$ cat src/rtl/alu_pkg.sv
// Shared types and constants for the pipelined ALU.
//   alu_op_e    : 4-bit opcode encoding on i_alu_fun
//   alu_state_e : control FSM states (IDLE accepts work, BUSY runs a divide)
//   CMP_*_CODE  : result codes returned by the compare opcodes
package alu_pkg;

  typedef enum logic [3:0] {
    OP_ADD  = 4'h0,
    OP_SUB  = 4'h1,
    OP_MUL  = 4'h2,
    OP_DIV  = 4'h3,
    OP_AND  = 4'h4,
    OP_OR   = 4'h5,
    OP_NAND = 4'h6,
    OP_NOR  = 4'h7,
    OP_XOR  = 4'h8,
    OP_XNOR = 4'h9,
    OP_CMPE = 4'hA,
    OP_CMPG = 4'hB,
    OP_CMPL = 4'hC,
    OP_SLL  = 4'hD,
    OP_SLR  = 4'hE,
    OP_ROT  = 4'hF
  } alu_op_e;

  typedef enum logic {
    IDLE = 1'b0,
    BUSY = 1'b1
  } alu_state_e;

  localparam logic [1:0] CMP_EQ_CODE = 2'd1;
  localparam logic [1:0] CMP_GT_CODE = 2'd2;
  localparam logic [1:0] CMP_LT_CODE = 2'd3;

endpackage

$ cat src/rtl/alu_div_seq.sv
// Restoring unsigned divider, one quotient bit per clock.
// The first quotient bit is produced on the start edge itself, so a divide
// launched at edge N finishes its W-th iteration at edge N+W-1 and 'done'
// is high for the one cycle that follows. Quotient/remainder then hold until
// the next start.
// Ports:
//   clk, rst_n          clock (rising edge), asynchronous active-low reset
//   start               load operands and perform the first iteration
//   dividend, divisor   W-bit unsigned operands (divisor must be non-zero)
//   done                1-cycle pulse, quotient/remainder are final
//   quotient, remainder W-bit results
module alu_div_seq #(
  parameter int W = 8
) (
  input  logic         clk,
  input  logic         rst_n,
  input  logic         start,
  input  logic [W-1:0] dividend,
  input  logic [W-1:0] divisor,
  output logic         done,
  output logic [W-1:0] quotient,
  output logic [W-1:0] remainder
);

  localparam int CW = $clog2(W);

  logic [W-1:0]  div_r;
  logic [CW-1:0] cnt;
  logic          busy;

  logic [W-1:0]  src_rem, src_quo, src_div;
  logic [W:0]    shifted, trial;
  logic [W-1:0]  nxt_rem, nxt_quo;

  // One restoring step; on the start edge it works on the fresh operands.
  always_comb begin
    src_rem = start ? '0 : remainder;
    src_quo = start ? dividend : quotient;
    src_div = start ? divisor : div_r;
    shifted = {src_rem, src_quo[W-1]};
    trial   = shifted - {1'b0, src_div};
    if (!trial[W]) begin
      nxt_rem = trial[W-1:0];
      nxt_quo = {src_quo[W-2:0], 1'b1};
    end else begin
      nxt_rem = shifted[W-1:0];
      nxt_quo = {src_quo[W-2:0], 1'b0};
    end
  end

  always_ff @(posedge clk or negedge rst_n) begin
    if (!rst_n) begin
      busy      <= 1'b0;
      done      <= 1'b0;
      cnt       <= '0;
      div_r     <= '0;
      quotient  <= '0;
      remainder <= '0;
    end else begin
      done <= 1'b0;
      if (start) begin
        div_r     <= divisor;
        quotient  <= nxt_quo;
        remainder <= nxt_rem;
        cnt       <= CW'(W - 1);
        busy      <= 1'b1;
      end else if (busy) begin
        quotient  <= nxt_quo;
        remainder <= nxt_rem;
        cnt       <= cnt - CW'(1);
        if (cnt == CW'(1)) begin
          busy <= 1'b0;
          done <= 1'b1;
        end
      end
    end
  end

endmodule

$ cat src/rtl/alu_pipe.sv
// Pipelined ALU with valid/ready handshake and zero/error flags.
// Operands are captured at accept (stage p0); single-cycle ops register their
// result one edge later. A divide with a non-zero divisor runs on alu_div_seq
// while the FSM sits in BUSY with o_ready low; its result is registered one
// edge after the FSM returns to IDLE (accept at N -> o_valid at N+W+1).
// Optional feature macro ALU_VAR_SHIFT_EN: variable shift amount from
// i_operan_b and opcode 4'hF becomes a rotate (i_operan_b[$clog2(W)] = 1 selects
// rotate-right, otherwise rotate-left). Without it, shifts are by one and 4'hF
// is an illegal opcode.
// Ports:
//   i_clk, i_arst_n           clock (rising edge), asynchronous active-low reset
//   i_valid / o_ready         request handshake, accept = i_valid & o_ready
//   i_alu_fun                 opcode (alu_op_e)
//   i_operan_a, i_operan_b    W-bit unsigned operands
//   o_alu_res                 2W-bit result, held between completions
//   o_valid                   1-cycle completion pulse
//   o_zero, o_err             result-is-zero, divide-by-zero/illegal-opcode
module alu_pipe
  import alu_pkg::*;
#(
  parameter int W   = 8,
  parameter int FUN = 4
) (
  input  logic           i_clk,
  input  logic           i_arst_n,
  input  logic           i_valid,
  output logic           o_ready,
  input  logic [FUN-1:0] i_alu_fun,
  input  logic [W-1:0]   i_operan_a,
  input  logic [W-1:0]   i_operan_b,
  output logic [2*W-1:0] o_alu_res,
  output logic           o_valid,
  output logic           o_zero,
  output logic           o_err
);

  localparam int RW = 2 * W;

  function automatic logic [RW-1:0] zext(input logic [W-1:0] v);
    return {{W{1'b0}}, v};
  endfunction

  alu_state_e    state;
  alu_op_e       op_in;
  logic          accept, div_start;

  alu_op_e       op_p0;
  logic [W-1:0]  a_p0, b_p0;
  logic          vld_p0;

  logic          div_done;
  logic [W-1:0]  div_quo, div_rem;
  logic [RW-1:0] div_res;
  logic          div_vld_p1;

  logic [RW-1:0] a_x, b_x, res_p0;
  logic          err_p0;
  logic [W-1:0]  shl_p0, shr_p0;
`ifdef ALU_VAR_SHIFT_EN
  localparam int SW = $clog2(W);
  logic [SW-1:0] amt_p0;
  logic [W-1:0]  rol_p0, ror_p0;
`endif

  assign accept    = i_valid & o_ready;
  assign op_in     = alu_op_e'(i_alu_fun);
  // A zero divisor never enters BUSY; it completes through the 1-cycle path.
  assign div_start = accept && (op_in == OP_DIV) && (i_operan_b != '0);
  assign div_res   = {div_rem, div_quo};

  alu_div_seq #(.W(W)) u_div (
    .clk       (i_clk),
    .rst_n     (i_arst_n),
    .start     (div_start),
    .dividend  (i_operan_a),
    .divisor   (i_operan_b),
    .done      (div_done),
    .quotient  (div_quo),
    .remainder (div_rem)
  );

  // ---- stage p0: operand capture at accept ----
  always_ff @(posedge i_clk) begin
    if (accept) begin
      op_p0 <= op_in;
      a_p0  <= i_operan_a;
      b_p0  <= i_operan_b;
    end
  end

  always_comb begin
    a_x    = zext(a_p0);
    b_x    = zext(b_p0);
    res_p0 = '0;
    err_p0 = 1'b0;
`ifdef ALU_VAR_SHIFT_EN
    amt_p0 = b_p0[SW-1:0];
    shl_p0 = a_p0 << amt_p0;
    shr_p0 = a_p0 >> amt_p0;
    // Amount 0 shifts the wrap-around term out entirely, leaving A unchanged.
    rol_p0 = shl_p0 | (a_p0 >> (W - int'(amt_p0)));
    ror_p0 = shr_p0 | (a_p0 << (W - int'(amt_p0)));
`else
    shl_p0 = a_p0 << 1;
    shr_p0 = a_p0 >> 1;
`endif
    case (op_p0)
      OP_ADD:  res_p0 = a_x + b_x;
      OP_SUB:  res_p0 = a_x - b_x;
      OP_MUL:  res_p0 = a_x * b_x;
      OP_DIV:  begin
        res_p0 = '1;
        err_p0 = 1'b1;
      end
      OP_AND:  res_p0 = zext(a_p0 & b_p0);
      OP_OR:   res_p0 = zext(a_p0 | b_p0);
      OP_NAND: res_p0 = zext(~(a_p0 & b_p0));
      OP_NOR:  res_p0 = zext(~(a_p0 | b_p0));
      OP_XOR:  res_p0 = zext(a_p0 ^ b_p0);
      OP_XNOR: res_p0 = zext(~(a_p0 ^ b_p0));
      OP_CMPE: res_p0 = (a_p0 == b_p0) ? RW'(CMP_EQ_CODE) : '0;
      OP_CMPG: res_p0 = (a_p0 >  b_p0) ? RW'(CMP_GT_CODE) : '0;
      OP_CMPL: res_p0 = (a_p0 <  b_p0) ? RW'(CMP_LT_CODE) : '0;
      OP_SLL:  res_p0 = zext(shl_p0);
      OP_SLR:  res_p0 = zext(shr_p0);
      OP_ROT:  begin
`ifdef ALU_VAR_SHIFT_EN
        res_p0 = zext(b_p0[SW] ? ror_p0 : rol_p0);
`else
        err_p0 = 1'b1;
`endif
      end
      default: err_p0 = 1'b1;
    endcase
  end

  // ---- stage p1: FSM, completion and output/flag registers ----
  always_ff @(posedge i_clk or negedge i_arst_n) begin
    if (!i_arst_n) begin
      state      <= IDLE;
      o_ready    <= 1'b1;
      vld_p0     <= 1'b0;
      div_vld_p1 <= 1'b0;
      o_valid    <= 1'b0;
      o_alu_res  <= '0;
      o_zero     <= 1'b0;
      o_err      <= 1'b0;
    end else begin
      vld_p0     <= 1'b0;
      div_vld_p1 <= 1'b0;
      o_valid    <= 1'b0;
      case (state)
        IDLE: begin
          if (div_start) begin
            state   <= BUSY;
            o_ready <= 1'b0;
          end else if (accept) begin
            vld_p0 <= 1'b1;
          end
        end
        BUSY: begin
          if (div_done) begin
            state      <= IDLE;
            o_ready    <= 1'b1;
            div_vld_p1 <= 1'b1;
          end
        end
        default: begin
          state   <= IDLE;
          o_ready <= 1'b1;
        end
      endcase
      // The two completion sources are never active in the same cycle.
      if (vld_p0) begin
        o_alu_res <= res_p0;
        o_zero    <= (res_p0 == '0);
        o_err     <= err_p0;
        o_valid   <= 1'b1;
      end else if (div_vld_p1) begin
        o_alu_res <= div_res;
        o_zero    <= (div_res == '0);
        o_err     <= 1'b0;
        o_valid   <= 1'b1;
      end
    end
  end

endmodule

$ cat config.mk
export PLATFORM = asap7
export DESIGN_NAME = alu_pipe
export DESIGN_NICKNAME = d
export VERILOG_FILES = /design/src/rtl/alu_pkg.sv /design/src/rtl/alu_div_seq.sv /design/src/rtl/alu_pipe.sv
export SDC_FILE = /design/constraint.sdc
export NUM_CORES = 1
export LEC_CHECK = 0
export BUFFER_PORTS_ARGS = -buffer_cell BUFx2_ASAP7_75t_R
export CAP_MARGIN = 40
export CORE_UTILIZATION = 30
export CORNER = TC
export DETAILED_ROUTE_END_ITERATION = 10
export PLACE_DENSITY_LB_ADDON = 0.2
export SLEW_MARGIN = 15
export SYNTH_ARGS = -nofsm -noshare
export SYNTH_HDL_FRONTEND = slang
export SYNTH_HIERARCHICAL = 1
export SYNTH_MINIMUM_KEEP_SIZE = 0
export SYNTH_SLANG_ARGS = --single-unit
export TNS_END_PERCENT = 5
$ cat constraint.sdc
# times in ps, capacitances in fF
create_clock -name i_clk -period 2110 [get_ports i_clk]
set_input_delay 633 -clock i_clk [delete_from_list [all_inputs] [get_ports i_clk]]
set_output_delay 633 -clock i_clk [all_outputs]
set_load 2 [all_outputs]
==> flow_summary.json, run 1 <==
{
  "cts_buffer_depth": 2,
  "fin_crit_sh_pct": 54.0,
  "r2r_slack_ps": 1275,
  "final_core_util_pct": 32.3,
  "drv_cap": 0,
  "syn2layout_area_growth_pct": 6.47,
  "rsz0062_at_grt": "no",
  "hold_violations": 0,
  "min_period_ps": 1139,
  "cts_resized": 0,
  "synth-warning-count": 33,
  "hold_start": "u_div/quotient[0]",
  "fmax_ghz": 0.878,
  "tightest_slew_ps": 219,
  "first_global_vias": 7519,
  "drive_above_1_share_pct": 34.0,
  "async_flop_share_pct": 72.2,
  "dieHeight_um": 21.4,
  "cts-root-buf": "BUFx4",
  "multiInputGateArea_um2": 76.2,
  "antenna_cells": 0,
  "synth_flop_cell": "DFFASRHQNx1",
  "status": "finished, final reports clean",
  "dr.pass1.iters": 4,
  "gp_congestion": 0.594,
  "cts_buffers": 9,
  "port-buffer-count": 42,
  "wl_m3_mm": 1.37,
  "synth_area_leaders": "DFFASRHQNx1 18%, XNOR2x2 8.7%, FAx1 7.6%, NOR2x1 5.3%, DFFHQNx1 5.2%",
  "core_area_um2": 371,
  "grt.total_usage_pct": 7.56,
  "clk_pin_slew_worst_paths_ps": 26,
  "dp_hpwl_mm": 2.18,
  "wirelength_mm": 2.83,
  "cts_tree": "built",
  "startpoint_type": "input pin",
  "finClkSkew_ps": 5.57,
  "wl_m4_um": 164,
  "clk_latency_ps": 67,
  "arrival_ps": 1185,
  "ios": 43,
  "fin_setup_tns_ps": 0,
  "clock_sinks": 72,
  "final.fill_count": 1812,
  "endpoint_kind": "flip-flop",
  "ys_ff_latch": 72,
  "yosys.cell_types.count": 54,
  "first_iter_violations": 182,
  "htree_levels": 3,
  "grt_pass1_wl_mm": 4.29,
  "setup_viol": 0,
  "worstHoldPathType": "reg -> reg",
  "yosys.area.top_type": "DFFASRHQNx1",
  "synthCells": 906,
  "post-cts-setup-buffers": 0,
  "holdBufCountCts": 0,
  "rows": 71,
  "slew_headroom_pct": 31.5,
  "vias": 8178,
  "drc": 0,
  "seq_area_um2": 25.5,
  "drv_slew": 0,
  "post_drt_wl_per_cell_um": 2.55,
  "start_util_pct": 30.4,
  "syn_area_um2": 112,
  "drt-m2-wl_mm": 1.25,
  "gr-total-overflow": 0,
  "fin_nets": 1027,
  "yosysSeqAreaShare_pct": 22.7,
  "synth_top_area_share_pct": 17.5,
  "r2r_start": "a_p0[6]",
  "die_w_um": 21.4,
  "worst-setup-path-type": "in -> reg",
  "required_ps": 2156,
  "cp-startpoint": "i_operan_b[5]",
  "grt_start_max_net_pins": 53,
  "dieArea_um2": 456,
  "ant_nets": 0,
  "syn_area_per_cell_um2": 0.124,
  "viasPerCell": 7.37,
  "cp_max_fo": 49
}
==> synth_stat cells, types with 3 or more instances <==
cell type	instances
AND2x2	32
AND3x1	28
AND4x1	11
AND5x1	4
AO211x2	3
AO21x1	51
AO221x1	4
AO22x1	7
AO31x2	3
AO32x1	13
AOI21x1	19
AOI22x1	5
BUFx2	34
BUFx3	13
BUFx6f	6
DFFASRHQNx1	52
DFFHQNx1	20
FAx1	42
INVx1	124
INVx2	6
MAJx2	21
NAND2x1	60
NAND3x1	4
NOR2x1	68
OA211x2	30
OA21x2	30
OA222x2	3
OA22x2	3
OA31x2	5
OAI21x1	17
OAI22x1	9
OR2x2	38
OR3x1	27
OR4x1	11
OR5x1	3
XNOR2x1	3
XNOR2x2	61
XOR2x2	16
==> logic make-up after synthesis <==
| logic type | count (synthesis) | share of synthesized area, % |
|---|---|---|
| and+or+nand+nor | 291 | 23.8 |
| AOI/OAI and AO/OA | 211 | 22.4 |
| buffers and inverters | 187 | 9.48 |
| xor gates and xnor gates | 80 | 11.4 |
| DFF | 72 | 22.7 |
| adders and majority gates | 63 | 10.1 |
| other | 2 | 0.0778 |
==> cells in the final DEF, fill, tap and decap left out, types with 5 or more instances in the layout <==
cell type and n:
OR4x1 11, AND4x1 11, BUFx3 8, BUFx4 9, NOR2x1 68, DFFASRHQNx1 52
AOI22x1 5, AND2x2 32, NAND2x1 60, AOI21x1 19, OA211x2 30, OR3x1 27
OR2x2 38, AO32x1 13, DFFHQNx1 20, AO21x1 51, AND3x1 28, INVx2 7
INVx1 123, FAx1 42, BUFx2 43, AO22x1 7, XOR2x2 16, XNOR2x2 61
OA31x2 5, OAI22x1 9, OAI21x1 17, MAJx2 21, OA21x2 30, TIEHIx1 52
==> flip-flops by register name, summed over array words and instances, names as in the netlist <==
name	cells
a_p0	8
b_p0	8
div_vld_p1	1
o_alu_res	16
o_err	1
o_ready	1
o_valid	1
o_zero	1
op_p0	4
state	1
u_div/busy	1
u_div/cnt	3
u_div/div_r	8
u_div/done	1
u_div/quotient	8
u_div/remainder	8
vld_p0	1
==> area by class of cell <==
cell class	count	share of cell area [%]
Clock buffer	11	1.19
Clock inverter	5	0.377
Inverter	132	4.98
Multi-Input combinational cell	645	63.6
Sequential cell	72	21.3
Tap cell	142	3.46
Tie cell	52	1.90
Timing Repair Buffer	50	3.14
==> stage by stage <==
step | setup WS (ps) | instance area, µm² | instances | hold slack, ps
finish | 971 | 120 | 1109 | 57.0
global route | 954 | 120 | 1109 | 60.4
CTS | 985 | 120 | 1109 | 57.1
detailed placement | 910 | 118 | 1093 | 57.9
global placement | 913 | 118 | 1093 | 57.4
floorplan | 1071 | 115 | 956 | 55.1
==> final timing paths <==
kind,to,cells past startpoint
min in group asynchronous,u_div/remainder[0],2
min,u_div/quotient[0],1
max reg2reg,o_zero,16
max,u_div/remainder[6],14
min reg2reg,u_div/quotient[0],1
max in group asynchronous,o_ready,2
==> routing by layer <==
| metal | vias up | part of all wire (%) | GRT usage (%) |
|---|---|---|---|
| M1 | 2991 | - | - |
| M2 | 4777 | 44 | 19.1 |
| M3 | 367 | 49 | 15.0 |
| M4 | 43 | 5.8 | 1.42 |
| M5 | 0 | 1.3 | 1.15 |
| M6 | 0 | 0 | 0 |
| M7 | - | 0 | 0 |
==> critical path, stage by stage <==
cell     delay [ps]
BUFx2            22
OR4x1            40
OR5x1            52
NAND3x1          29
INVx2            10
BUFx3            54
INVx3            64
AO211x2          46
AND3x1           32
OAI22x1          23
OAI22x1          25
XNOR2x2          60
OR4x1            49
NAND3x1          17
Power of run 1 is left out: the tool's default activity adds up to more than one toggle a clock period on the data nets, which glitch-free logic cannot reach.
==> run 2, diff against run 1 <==
--- a/config.mk
+++ b/config.mk
@@ -5,6 +5,7 @@
 export SDC_FILE = /design/constraint.sdc
 export NUM_CORES = 1
 export LEC_CHECK = 0
+export ABC_AREA = 1
 export BUFFER_PORTS_ARGS = -buffer_cell BUFx2_ASAP7_75t_R
 export CAP_MARGIN = 40
 export CORE_UTILIZATION = 30
==> constraint.sdc (replaced) <==
# times in ps, capacitances in fF
create_clock -name i_clk -period 1000 [get_ports i_clk]
set_input_delay 300 -clock i_clk [delete_from_list [all_inputs] [get_ports i_clk]]
set_output_delay 300 -clock i_clk [all_outputs]
set_load 2 [all_outputs]
==> flow_summary.json, run 2 <==
{
  "first_iter_violations": 167,
  "fin_setup_tns_ps": 0,
  "cts_tree": "built",
  "grt_start_max_net_pins": 53,
  "finalNonFillerCells": 1236,
  "syn_area_um2": 118,
  "start_util_pct": 30.3,
  "ys_ff_latch": 72,
  "antenna_cells": 0,
  "dr.pass1.iters": 4,
  "hold_violations": 0,
  "syn2layout_area_growth_pct": 6.47,
  "drc": 0,
  "cp_max_fo": 12,
  "synth_area_leaders": "DFFASRHQNx1 17%, NOR2x1 13%, NAND2x1 7.8%, FAx1 7.2%, INVx1 5.8%",
  "ios": 43,
  "synthTopCellsByCount": "173 x NOR2x1, 158 x INVx1, 105 x NAND2x1, 55 x AOI21x1, 53 x AO21x1",
  "drv_cap": 0,
  "p_per_area_nw_per_um2": 3390,
  "dieHeight_um": 21.9,
  "grt.total_usage_pct": 6.93,
  "peakVddDrop_v": 0.00134,
  "htree_levels": 3,
  "post_drt_wl_per_cell_um": 2.18,
  "ant_nets": 0,
  "post-cts-setup-buffers": 0,
  "gp_congestion": 0.606,
  "endpoint_kind": "flip-flop",
  "cts-root-buf": "BUFx4",
  "dp_hpwl_mm": 2.21,
  "synth.most_common_cell": "NOR2x1",
  "rsz0062_at_grt": "no",
  "synth_top_area_share_pct": 16.7,
  "cts_buffers": 9,
  "holdWs_ps": 57.0,
  "layout_common_cells": "173 x NOR2x1, 158 x INVx1, 105 x NAND2x1",
  "synth_flop_cell": "DFFASRHQNx1",
  "synthCells": 1011,
  "synth-warning-count": 33,
  "fin_crit_sh_pct": 75.6,
  "layout_commonest_cell": "NOR2x1",
  "port-buffer-count": 42,
  "async_flop_share_pct": 72.2,
  "status": "finished, final reports clean",
  "max_flop_register": "o_alu_res",
  "holdBufCountCts": 0,
  "arrival_ps": 814,
  "setup_viol": 0,
  "finalPower_w": 0.000427,
  "cts_resized": 0,
  "wl_m4_um": 141,
  "yosys.area.top_type": "DFFASRHQNx1",
  "grt_pass1_wl_mm": 4.20,
  "yosysSeqAreaShare_pct": 21.6,
  "rows": 73,
  "gr-total-overflow": 0,
  "drv_slew": 0,
  "fin_nets": 1150,
  "core_area_um2": 391,
  "yosys.cell_types.count": 45,
  "clk_pin_slew_worst_paths_ps": 26,
  "cts_buffer_depth": 2,
  "syn_area_per_cell_um2": 0.117,
  "required_ps": 1059,
  "wl_m3_mm": 1.34,
  "largest_register_ffs": 16,
  "clk_latency_ps": 63,
  "die_w_um": 21.9,
  "first_global_vias": 7629,
  "startpoint_type": "flip-flop",
  "vias": 8117,
  "slew_headroom_pct": 31.7,
  "placed_cells": 1220,
  "wirelength_mm": 2.69,
  "worst-setup-path-type": "reg -> reg",
  "viasPerCell": 6.57,
  "fmax_ghz": 1.32,
  "clock_sinks": 72,
  "min_period_ps": 756,
  "tightest_slew_ps": 219,
  "finClkSkew_ps": 4.60,
  "drive_above_1_share_pct": 21.4,
  "worstHoldPathType": "reg -> reg",
  "dieArea_um2": 478,
  "final_core_util_pct": 32.2,
  "drt-m2-wl_mm": 1.16,
  "p_leak_nw": 95.6
}
run 2: logic make-up (layout without fill, tap and decap cells):
group           Yosys count  after routing  share of synthesized area (%)
fa+ha+maj                48             48                           7.91
compound gates          216            216                           20.8
other cells               2             52                         0.0739
simple gates            410            410                           32.9
flops                    72             72                           21.6
buf+inv                 217            246                           10.5
xor+xnor                 46             46                           6.25
run 2: worst paths after layout:
path | end | slack, ps | cells past startpoint | from
max | o_zero | 244 | 20 | a_p0[2]
min | o_alu_res[3] | 57 | 1 | o_alu_res[3]
max reg2reg | o_zero | 244 | 20 | a_p0[2]
min reg2reg | o_alu_res[3] | 57 | 1 | o_alu_res[3]
max in group asynchronous | u_div/quotient[2] | 669 | 2 | i_arst_n
min in group asynchronous | state | 265 | 2 | i_arst_n
run 2: layout make-up:
type / instances / area, µm²
clock buffers: 14 / 1.46
clock inverters: 2 / 0.160
fillers: 1980 / 265
inverters: 183 / 8.53
multi-input cells: 720 / 80.2
flip-flops and latches: 72 / 25.5
well taps: 146 / 4.26
tie cells: 52 / 2.27
repair buffers: 47 / 3.50
run 2: worst max-delay path, cell delays in order (launching register included):
cell and delay [ps]:
DFFHQNx1 121, INVx1 63, NAND2x1 43, FAx1 70, XOR2x2 49, FAx1 36
INVx1 19, FAx1 67, INVx1 32, FAx1 23, INVx1 30, AND2x2 27
OAI21x1 16, NAND3x1 28, NOR2x1 21, NAND2x1 18, NOR2x1 16, NAND3x1 17
NOR3x1 19, NAND3x1 21, AOI21x1 11
run 2: through the flow:
stage               setup WS, ps  cell area (µm²)
global route                 202              126
global placement             232              124
CTS                          242              126
finish                       244              126
detailed placement           227              124
floorplan                    349              121
run 2: per-layer routing:
layer,track usage (%),part of all wire [%]
M2,16.8,43
M4,1.28,5.2
M3,14.2,50
M6,0,0
M5,1.25,1.7
M7,0,0
run 2: power breakdown:
part / internal [W] / leakage (nW) / switching, W
combinational: 0.000121 / 81.3 / 0.000181
sequential: 0.0000602 / 12.4 / 0.00000806
clock: 0.0000259 / 1.90 / 0.0000306
Power figures use the tool's default switching activity.
